**src/rtl/ex_stage.sv**
```systemverilog
// Execute stage between ID/EX and EX/MEM: combinational ALU and branch resolution,
// plus an iterative shift-add multiplier that stalls ID/EX while it works.
module ex_stage #(
   parameter int WIDTH   = 32,
   parameter int MUL_BPC = 1
) (
   input  logic             clk,
   input  logic             reset,
   input  logic             in_valid,
   input  logic [31:0]      next_pc,
   input  logic [13:0]      opcode,
   input  logic [WIDTH-1:0] rgS1_data,
   input  logic [WIDTH-1:0] rgS2_data,
   input  logic [WIDTH-1:0] immed,
   input  logic             y_sel,
   input  logic [5:0]       control,
   input  logic [4:0]       rgD_index,
   output logic             stall,
   output logic             out_valid,
   output logic [WIDTH-1:0] alu_result,
   output logic [WIDTH-1:0] store_data,
   output logic [5:0]       control_out,
   output logic [4:0]       rgD_index_out,
   output logic             branch_taken,
   output logic [31:0]      branch_target
);

   localparam int STEPS = WIDTH / MUL_BPC;
   localparam int CW    = $clog2(STEPS + 1);
   localparam logic [CW-1:0] LAST = CW'(STEPS - 1);

   typedef enum logic [1:0] {IDLE, BUSY, DONE} state_t;

   state_t           state, state_next;
   logic [CW-1:0]    count;
   logic [WIDTH-1:0] mcand, mplier, product, mul_sum;
   logic [WIDTH-1:0] s2_hold;
   logic [5:0]       control_hold;
   logic [4:0]       rgd_hold;
   logic [3:0]       func;
   logic [WIDTH-1:0] b_op, alu_comb;
   logic             cond;
   logic             mul_start;

   assign func          = opcode[3:0];
   assign b_op          = y_sel ? immed : rgS2_data;
   assign mul_start     = (state == IDLE) && in_valid && (func == 4'h8);
   assign branch_target = next_pc + (32'(signed'(immed)) << 2);

   always_comb begin
      alu_comb = rgS1_data + b_op;
      cond     = 1'b0;
      case (func)
         4'h1: alu_comb = rgS1_data - b_op;
         4'h2: alu_comb = rgS1_data & b_op;
         4'h3: alu_comb = rgS1_data | b_op;
         4'h4: alu_comb = rgS1_data ^ b_op;
         4'h5: alu_comb = rgS1_data << b_op[4:0];
         4'h6: alu_comb = rgS1_data >> b_op[4:0];
         4'h7: alu_comb = {{(WIDTH-1){1'b0}}, ($signed(rgS1_data) < $signed(b_op))};
         4'h9: cond = (rgS1_data == rgS2_data);
         4'hA: cond = (rgS1_data != rgS2_data);
         default: ;
      endcase
   end

   // One multiplier step: add up to MUL_BPC shifted copies of the multiplicand.
   always_comb begin
      mul_sum = product;
      for (int j = 0; j < MUL_BPC; j++) begin
         if (mplier[j]) mul_sum = mul_sum + (mcand << j);
      end
   end

   always_ff @(posedge clk or negedge reset) begin
      if (!reset) begin
         state        <= IDLE;
         count        <= '0;
         mcand        <= '0;
         mplier       <= '0;
         product      <= '0;
         s2_hold      <= '0;
         control_hold <= '0;
         rgd_hold     <= '0;
      end else begin
         state <= state_next;
         case (state)
            IDLE: begin
               if (mul_start) begin
                  mcand        <= rgS1_data;
                  mplier       <= b_op;
                  product      <= '0;
                  count        <= '0;
                  s2_hold      <= rgS2_data;
                  control_hold <= control;
                  rgd_hold     <= rgD_index;
               end
            end
            BUSY: begin
               product <= mul_sum;
               mcand   <= mcand << MUL_BPC;
               mplier  <= mplier >> MUL_BPC;
               count   <= count + 1'b1;
            end
            default: ;
         endcase
      end
   end

   // DONE is never a MUL-detect point, so the still-held MUL opcode cannot restart it.
   always_comb begin
      state_next    = state;
      stall         = 1'b0;
      out_valid     = 1'b0;
      alu_result    = alu_comb;
      store_data    = rgS2_data;
      control_out   = '0;
      rgD_index_out = rgD_index;
      branch_taken  = 1'b0;
      case (state)
         IDLE: begin
            if (mul_start) begin
               state_next = BUSY;
               stall      = 1'b1;
            end else begin
               out_valid    = in_valid;
               control_out  = in_valid ? control : 6'd0;
               branch_taken = in_valid && control[4] && cond;
            end
         end
         BUSY: begin
            stall = 1'b1;
            if (count == LAST) state_next = DONE;
         end
         DONE: begin
            state_next    = IDLE;
            out_valid     = 1'b1;
            alu_result    = product;
            store_data    = s2_hold;
            control_out   = control_hold;
            rgD_index_out = rgd_hold;
         end
         default: state_next = IDLE;
      endcase
      if (!reset) begin
         stall        = 1'b0;
         out_valid    = 1'b0;
         control_out  = '0;
         branch_taken = 1'b0;
      end
   end

endmodule

```
**config.mk**
```make
export PLATFORM = asap7
export DESIGN_NAME = ex_stage
export DESIGN_NICKNAME = d
export VERILOG_FILES = /design/src/rtl/ex_stage.sv
export SDC_FILE = /design/constraint.sdc
export NUM_CORES = 1
export LEC_CHECK = 0
export BUFFER_PORTS_ARGS = -buffer_cell BUFx2_ASAP7_75t_R
export CORE_AREA = 1 1 31.3 31.5
export CORNER = TC
export CTS_CLUSTER_DIAMETER = 20
export DETAILED_ROUTE_END_ITERATION = 7
export DIE_AREA = 0 0 32.3 32.5
export GPL_TIMING_DRIVEN = 0
export PLACE_DENSITY_LB_ADDON = 0.3
export SLEW_MARGIN = 20
export SYNTH_ARGS = -nofsm -noshare
export SYNTH_HDL_FRONTEND = slang
export SYNTH_SLANG_ARGS = --single-unit
```
**constraint.sdc**
```tcl
# times in ps, capacitances in fF
create_clock -name clk -period 780 [get_ports clk]
set_input_delay 156 -clock clk [delete_from_list [all_inputs] [get_ports clk]]
set_output_delay 156 -clock clk [all_outputs]
set_load 1 [all_outputs]
```
Yosys cells after proc, flatten, opt, wreduce, memory -nomap -nowiden
Cells that the tools add are included.
{ "word_totals": {"reg_bits": 147} }
{ "classes": {"add_sub_neg": 5, "magnitude_cmp": 1, "eq_ne": 18, "n_shift": 2, "mux": 31, "bitwise_logic": 3, "reduce_logical": 10} }
{ "ops": {"columns": ["cell", "count"], "rows": [
  ["32-bit two-way mux", 7],
  ["32-bit case mux with 7 select lines", 1],
  ["32-bit case mux with 2 select lines", 3],
  ["32-bit adder", 3],
  ["32-bit AND", 1],
  ["32-bit equality test", 1],
  ["32-bit less-than comparator", 1],
  ["32-bit != test", 1],
  ["32-bit OR", 1],
  ["32-bit by 5-bit << shifter with 32-bit output", 1],
  ["32-bit by 5-bit >> shifter with 32-bit output", 1],
  ["32-bit subtractor", 1],
  ["32-bit XOR", 1],
  ["6-bit two-way mux", 4],
  ["6-bit case mux with 2 select lines", 2],
  ["4-bit by 3-bit equality test with 1-bit output (second input constant)", 4],
  ["4-bit equality test (second input constant)", 3],
  ["4-bit by 2-bit equality test with 1-bit output (second input constant)", 2],
  ["1-bit two-way mux", 7],
  ["6-bit by 1-bit adder with 6-bit output (second input constant)", 1],
  ["6-bit by 5-bit equality test with 1-bit output (second input constant)", 1],
  ["2-bit != test (second input constant)", 3],
  ["1-bit case mux with 2 select lines", 3],
  ["2-bit AND reduction", 3],
  ["10 further kinds", 14]
]} }

Longest topological paths before layout
Gate-level depths: netlist of run 1.
{ "depth": {"ltp_word": 6, "depth_mapped": 20} }

Least setup slack after synthesis of run 1
No wires, ideal clock.
{ "synth_timing": {"path_kind": "input to output", "startpoint": "input port y_sel", "endpoint": "output port alu_result[22]", "arrival_ps": 675.0, "path_slack_ps": -51.0, "stages": 19, "n_path_buf": 4, "path_cell_list": "BUFx12f AND2x2 AOI21x1 INVx3 BUFx2 BUFx2 BUFx3 FAx1 INVx1 AO221x1 OA211x2 OA211x2 OAI21x1 NAND2x1 AOI221x1 OA31x2 XNOR2x1 AND2x2 OA33x2"} }
{ "synth_via": {"elab_chain_len": 4} }
{ "synth_lines": {"columns": ["item", "line", "text"], "rows": [
  ["start, declared", "15", "input logic y_sel,"],
  ["32-bit two-way mux *", "46", "assign b_op = y_sel ? immed : rgS2_data;"],
  ["32-bit adder (tied with other cells)", "51", "alu_comb = rgS1_data + b_op;"],
  ["32-bit case mux with 7 select lines *", "53", "case (func)"],
  ["32-bit two-way mux *", "120", "case (state)"],
  ["end, declared", "20", "output logic [WIDTH-1:0] alu_result,"]
]} }
Every way passes the cells marked *; elsewhere a longest branch is shown, timed or not.

Worst setup path in the final report of run 1
{ "layout_timing": {"startpoint": "input port y_sel", "endpoint": "output port alu_result[0]"} }
{ "layout_via": {"elab_chain_len": 4} }
{ "layout_lines": {"columns": ["item", "line"], "rows": [
  ["32-bit two-way mux *", "46"],
  ["32-bit adder (tied with other cells)", "51"],
  ["32-bit case mux with 7 select lines *", "53"],
  ["32-bit two-way mux *", "120"]
]} }
Marks and branches as above.

==> flow_summary.ini, run 1 <==
[status]
status = finished with violations
violations = setup timing

[detailed_routing]
via_count = 30609
wl_um = 12500
wl_m2_um = 4130
drt_iter0_drc = 803
ant_nets = 0
m4WireLength_um = 2040
drc = 0
wl_m3_um = 5760
wl_per_cell_um = 3.61
drt_first_pass_iters = 5
vias_per_cell = 8.83

[synthesis]
ys.flop_type = DFFASRHQNx1
ys_seq_area_share_pct = 17.5
synth_adder_area_share_pct = 5.58
synth_compound_area_share_pct = 35.0
synthesis.area_um2 = 318
synth.ff_latch_count = 147
synthSimpleGateAreaFrac_pct = 22.5
ys_async_sr_fraction_pct = 100
yosys_warnings = 1
synthXorXnorAreaFrac_pct = 12.1
synth_cells = 2686
synth_area_per_cell_um2 = 0.118
synth_comb_area_leader = compound AO/OA/AOI/OAI gates
synth_cell_types = 51

[pwr]
leakagePower_nw = 291
vdd_ir_drop_max_uv = 2030
powerDensity_nw_per_um2 = 5700

[floorplanning]
initial_utilization_pct = 34.8
die-area_um2 = 1050
num_rows = 112
die_w_um = 32.3
fp.dieH_um = 32.5
core-area_um2 = 914
ios = 267

[grt]
overflow = 0
grt_use_total_pct = 13.8
grt_pass1_wl_um = 17100
grt_pass1_vias = 25632
grt_max_degree = 56

[timing]
skew_ps = 9.31
final_hold_viol_count = 0
max_freq_ghz = 1.15
setup_tns_ps = -1006
layout_worst_path_cycle_share_pct = 112
fin_crit_ps = 872
timing.slew.headroom_pct = 51.5
grt_setup_unrepaired = yes
drv_slew = 0
setup_violations = 15
setup_slack_ps = -91.6
tightestPinTransition_ps = 155

[critical_path]
cp.arrival_ps = 716
cp_max_fo = 6
path_class = in -> out
crit_path_start = y_sel
end_kind = output pin
r2r-start = mcand[0]
cp.required_ps = 624
cp-start-kind = input pin

[final_layout]
drive_gt1_share_pct = 50.6
register_area_um2 = 55.7
n_antenna_cell = 0
final_area_um2 = 369
area_delta_synth_final_pct = 15.9
instances_no_fill = 3467
final_common_cell = BUFx2
final_util_pct = 40.3
multiInputGateArea_um2 = 240
nets = 3337
final_cell_mix = BUFx2, AO21x1, AND2x2
fill_cells = 4947

[placement]
placedCellCount = 3359
dp_hpwl_um = 10100
gp_congestion = 0.698
placed_area_um2 = 352
portBuffers = 244

[min_path]
holdCritStartpoint = count[2]
hold_class = reg -> reg

[clock_tree]
htreeDepth = 4
clockBufferDepth = 2
numCtsBuffers = 17
ctsRootBufferMaster = BUFx8
cts_tree = done
cts.clk_slew.worst_paths_ps = 14
cts_sinks = 147
clock_latency_ps = 88

[flow_run]
drv_cap = 0
-- path summary, 6_finish.rpt --
path	to	cells past startpoint	slack, ps
worst min-delay path	count[2]	1	62
worst min register to register	count[2]	1	62
worst max register to register	product[19]	13	242
min in group asynchronous	product[17]	1	76
worst max-delay path	alu_result[0]	22	-92
max in group asynchronous	control_hold[4]	2	571
-- cell families (layout without fill, tap and decap cells) --
family,after synthesis,count (layout)
buffers and inverters,360,714
other,1,147
XOR/XNOR,240,240
AO/OA/AOI/OAI,1008,1008
adder cells (fa/ha/maj),132,132
AND/OR/NAND/NOR,798,798
flip-flops,147,147
-- where the power goes --
| part | total, mW | internal, mW | switching (mW) |
|---|---|---|---|
| Clock | 0.285 | 0.169 | 0.116 |
| Sequential | 0.433 | 0.345 | 0.0877 |
| Combinational | 1.38 | 0.713 | 0.670 |
| Total | 2.10 | 1.23 | 0.873 |
-- Yosys cell counts (4+ instances only) --
library cell / instances / area, um2
AO32x1: 18 / 2.10
OA211x2: 154 / 18.0
AO221x1: 66 / 9.62
AOI221x1: 6 / 1.22
NAND3x1: 4 / 0.642
AOI22x1: 13 / 1.90
INVx1: 141 / 6.17
OAI21x1: 52 / 6.07
DFFASRHQNx1: 147 / 55.7
OR3x1: 50 / 4.37
OA22x2: 6 / 0.875
AND3x1: 94 / 8.22
AND5x1: 5 / 0.583
AOI21x1: 74 / 8.63
OA33x2: 9 / 1.31
OR5x1: 10 / 1.17
AND4x1: 21 / 2.14
AO22x1: 31 / 4.07
AO21x1: 419 / 36.7
AND2x2: 273 / 23.9
OR2x2: 74 / 6.47
BUFx6f: 4 / 0.583
BUFx3: 12 / 1.05
XOR2x2: 103 / 16.5
NAND2x1: 126 / 11.0
OR4x1: 19 / 1.94
OAI22x1: 5 / 0.729
MAJx2: 126 / 16.5
AO31x2: 10 / 2.33
OA21x2: 113 / 11.5
FAx1: 6 / 1.22
AOI211x1: 12 / 2.10
NOR2x1: 115 / 10.1
NOR3x1: 4 / 0.642
AO211x2: 11 / 2.57
BUFx2: 195 / 14.2
XNOR2x2: 133 / 21.3
-- per-layer routing --
layer  global-route usage, %  share of wire (%)  vias up
M6                    0.0296              0.064        8
M2                      29.8                 33    16902
M1                         -                  -    10390
M5                      3.91                4.5       20
M4                      6.95                 16      436
M3                      26.7                 46     2853
M7                     0.319               0.27        -
-- flip-flops by register name (all words and copies together) (netlist names) --
register	count
control_hold	6
count	6
mcand	32
mplier	32
product	32
rgd_hold	5
s2_hold	32
state	2
-- cell type report --
type | instances | area share (%)
Clock buffer | 21 | 1.62
Sequential cell | 147 | 15.1
Tap cell | 281 | 2.22
Tie cell | 147 | 1.74
Timing Repair Buffer | 324 | 7.14
Clock inverter | 10 | 0.459
Buffer | 216 | 4.85
Multi-Input combinational cell | 2178 | 65.1
Inverter | 143 | 1.72
-- timing repair --
action | 4_1_cts | 5_1_grt
setup buffers | 62 | 13
resized for setup | 41 | 5
cloned | 3 | 0
hold buffers | 0 | 0
endpoints found under the setup margin | 17 | 18
pin swaps | 55 | 19
-- per-stage QoR --
stage	total power [mW]	hold slack, ps	setup slack [ps]
after floorplan	1.55	58.6	-10.9
after global placement	1.77	62.1	-159
after detailed placement	1.78	62.1	-158
after CTS	2.08	62.6	-92.9
after global routing	2.16	65.2	-96.6
final	2.10	61.8	-91.6
-- worst max-delay path: stages --
cell     delay, ps
BUFx12f         16
BUFx12f         20
BUFx12f         19
AND2x4          20
AOI21x1         26
AND2x2          29
MAJx2           25
MAJx2           25
MAJx2           28
AO21x1          24
AO221x2         39
MAJx2           29
MAJx2           25
INVx2            9
FAx1            29
OR3x1           27
OAI21x1         11
OR3x1           31
AO221x1         34
AO21x1          27
AO32x1          37
BUFx3           22
No activity file was read; power rests on OpenSTA's default activity.
==> run 2, diff against run 1 <==
--- a/config.mk
+++ b/config.mk
@@ -9,4 +9,5 @@
 export CORE_AREA = 1 1 31.3 31.5
 export CORNER = TC
+export CTS_BUF_LIST = BUFx16f_ASAP7_75t_R
 export CTS_CLUSTER_DIAMETER = 20
 export DETAILED_ROUTE_END_ITERATION = 7
==> constraint.sdc (replaced) <==
# times in ps, capacitances in fF
create_clock -name clk -period 770 [get_ports clk]
set_input_delay 115.5 -clock clk [delete_from_list [all_inputs] [get_ports clk]]
set_output_delay 115.5 -clock clk [all_outputs]
set_load 1 [all_outputs]
==> run 2 against run 1 <==
The run still ends with setup timing unresolved. Non-clock buffer count is 13 lower. Largest power group unchanged. Critical path type unchanged. Critical path depth stayed put. Sequential power is 1% higher. Die area stayed put. Sequential share of layout area is 0.066 points higher. Cell count is 0.32% lower. Hold slack worse by 18 ps. Largest cell class unchanged. Count of clock-buffer cells in the layout is 4 lower.
==> flow_summary.ini, run 2 (synthesis gave the netlist of run 1 again) <==
[floorplanning]
die-area_um2 = 1050
core-area_um2 = 914
num_rows = 112
initial_utilization_pct = 34.8
ios = 267
fp.dieH_um = 32.5
die_w_um = 32.3

[detailed_routing]
wl_um = 12500
vias_per_cell = 8.82
drc = 0
wl_per_cell_um = 3.63
drt_iter0_drc = 728
ant_nets = 0
via_count = 30487
drt_first_pass_iters = 7

[final_layout]
final_common_cell = BUFx2
area_delta_synth_final_pct = 15.4
register_area_um2 = 55.7
drive_gt1_share_pct = 50.2
final_cell_mix = BUFx2, AO21x1, AND2x2
multiInputGateArea_um2 = 240
fill_cells = 4792
final_area_um2 = 367
final_util_pct = 40.1
instances_no_fill = 3456
n_antenna_cell = 0
nets = 3325

[clock_tree]
cts_sinks = 147
ctsRootBufferMaster = BUFx16f
cts.clk_slew.worst_paths_ps = 13
htreeDepth = 4
numCtsBuffers = 17
hold_buffers = 0
clockBufferDepth = 2
cts_tree = done
clock_latency_ps = 70

[pwr]
leakagePower_nw = 288
powerDensity_nw_per_um2 = 5780
power_mw = 2.12
vdd_ir_drop_max_uv = 2200

[critical_path]
path_class = in -> out
max_stage_delay_ps = 41
cp_num_buf_inv = 6
path_delay_family = compound AO/OA/AOI/OAI gates
r2r_slack_ps = 229
rr_endpoint = product[19]
cp.arrival_ps = 681
ff2ff_path_depth = 13
cp-start-kind = input pin
cp_slowest_cell = AO221x1
end_kind = output pin
r2r-start = mcand[0]
crit_chain = BUFx12f > BUFx12f > BUFx12f > AND2x4 > AOI21x1 > BUFx3 > MAJx2 > MAJx2 > MAJx2 > AO21x1 > AO221x1 > MAJx2 > MAJx2 > INVx2 > FAx1 > OR3x1 > OAI21x1 > OR3x1 > AO221x1 > AO21x1 > AO32x1 > BUFx3
critPathMostFrequentCell = MAJx2
cp.required_ps = 655
cp_max_fo = 7

[placement]
gp_congestion = 0.703
dp_hpwl_um = 10100
placed_area_um2 = 351
placedCellCount = 3359
portBuffers = 244

[grt]
grt_max_degree = 66
grt_use_total_pct = 13.8
overflow = 0
grt_pass1_wl_um = 17100
grt_pass1_vias = 25637

[flow_run]
drv_cap = 0

[timing]
fin_crit_ps = 796
hold-worst-slack_ps = 43.7
layout_worst_path_cycle_share_pct = 103
timing.slew.headroom_pct = 55.6
final_hold_viol_count = 0
setup_slack_ps = -26.3
setup_violations = 2
tightestPinTransition_ps = 142
drv_slew = 0
max_freq_ghz = 1.26
skew_ps = 8.51
grt_setup_unrepaired = yes

[status]
violations = setup timing
status = finished with violations

[min_path]
hold_class = in -> async
## run 2: changes by cell type in the layout (fill, tap and decap cells not counted), moves of 3 or more
| cell | before | now |
|---|---|---|
| NAND2x2 | 10 | 7 |
| BUFx3 | 88 | 76 |
| BUFx6f | 12 | 8 |
| BUFx2 | 425 | 430 |
| BUFx4f | 4 | 1 |
| INVx2 | 1 | 5 |
| NAND2x1 | 117 | 120 |
## run 2: worst max path at each step
stage / slack, ps / end / from / cells past startpoint
final: -26 / alu_result[0] / y_sel / 22
after global routing: -27 / alu_result[0] / y_sel / 22
after CTS: -13 / alu_result[0] / y_sel / 22
after detailed placement: -127 / alu_result[18] / y_sel / 21
after global placement: -129 / alu_result[18] / y_sel / 21
after floorplan: 20 / alu_result[22] / y_sel / 19
## run 2: routing by layer
metal | routed length (um) | track usage, %
M3 | 5750 | 26.6
M4 | 2010 | 7.07
M6 | 17 | 0.0532
M2 | 4140 | 29.6
M7 | 13 | 0.0681
M5 | 600 | 4.48
## run 2: per-stage QoR
| stage | setup WS (ps) | setup TNS [ps] |
|---|---|---|
| 2_1_floorplan | 20.0 | 0 |
| 3_3_place_gp | -129 | -1443 |
| 3_5_place_dp | -127 | -1426 |
| 4_1_cts | -12.7 | -12.7 |
| 5_1_grt | -26.6 | -40.4 |
| 6_report | -26.3 | -32.1 |
## run 2: final cells by class
class                      instances  share of cell area, %
tie                              147                   1.75
sequential                       147                   15.2
inverter                         143                   1.73
timing repair buffer             314                   6.87
multi-input combinational       2178                   65.4
clock buffer                      17                   1.49
tap                              281                   2.23
buffer                           213                   4.74
clock inverter                    15                  0.632
timing repair inverter             1                 0.0159
## run 2: worst register-to-register path, stage delays in order, from the launching register on
cell and delay, ps:
DFFASRHQNx1 72, OR2x2 33, FAx1 35, FAx1 43
MAJx2 41, OA221x2 35, OR5x1 50, AND2x2 31
OA211x2 39, OR3x1 31, OA211x2 36, XOR2x2 36
AND3x1 25, AO21x1 16
## run 2: where the power goes
group / leakage [nW] / internal (mW) / switching, mW
clock: 10.6 / 0.162 / 0.124
sequential: 25.3 / 0.350 / 0.0885
combinational: 252 / 0.718 / 0.678
## run 2: what timing repair did
item                       4_1_cts  5_1_grt
gates cloned                     4        1
setup buffers                   58        6
resized for setup               44        1
setup endpoints to repair       16       10
pin swaps                       40       11
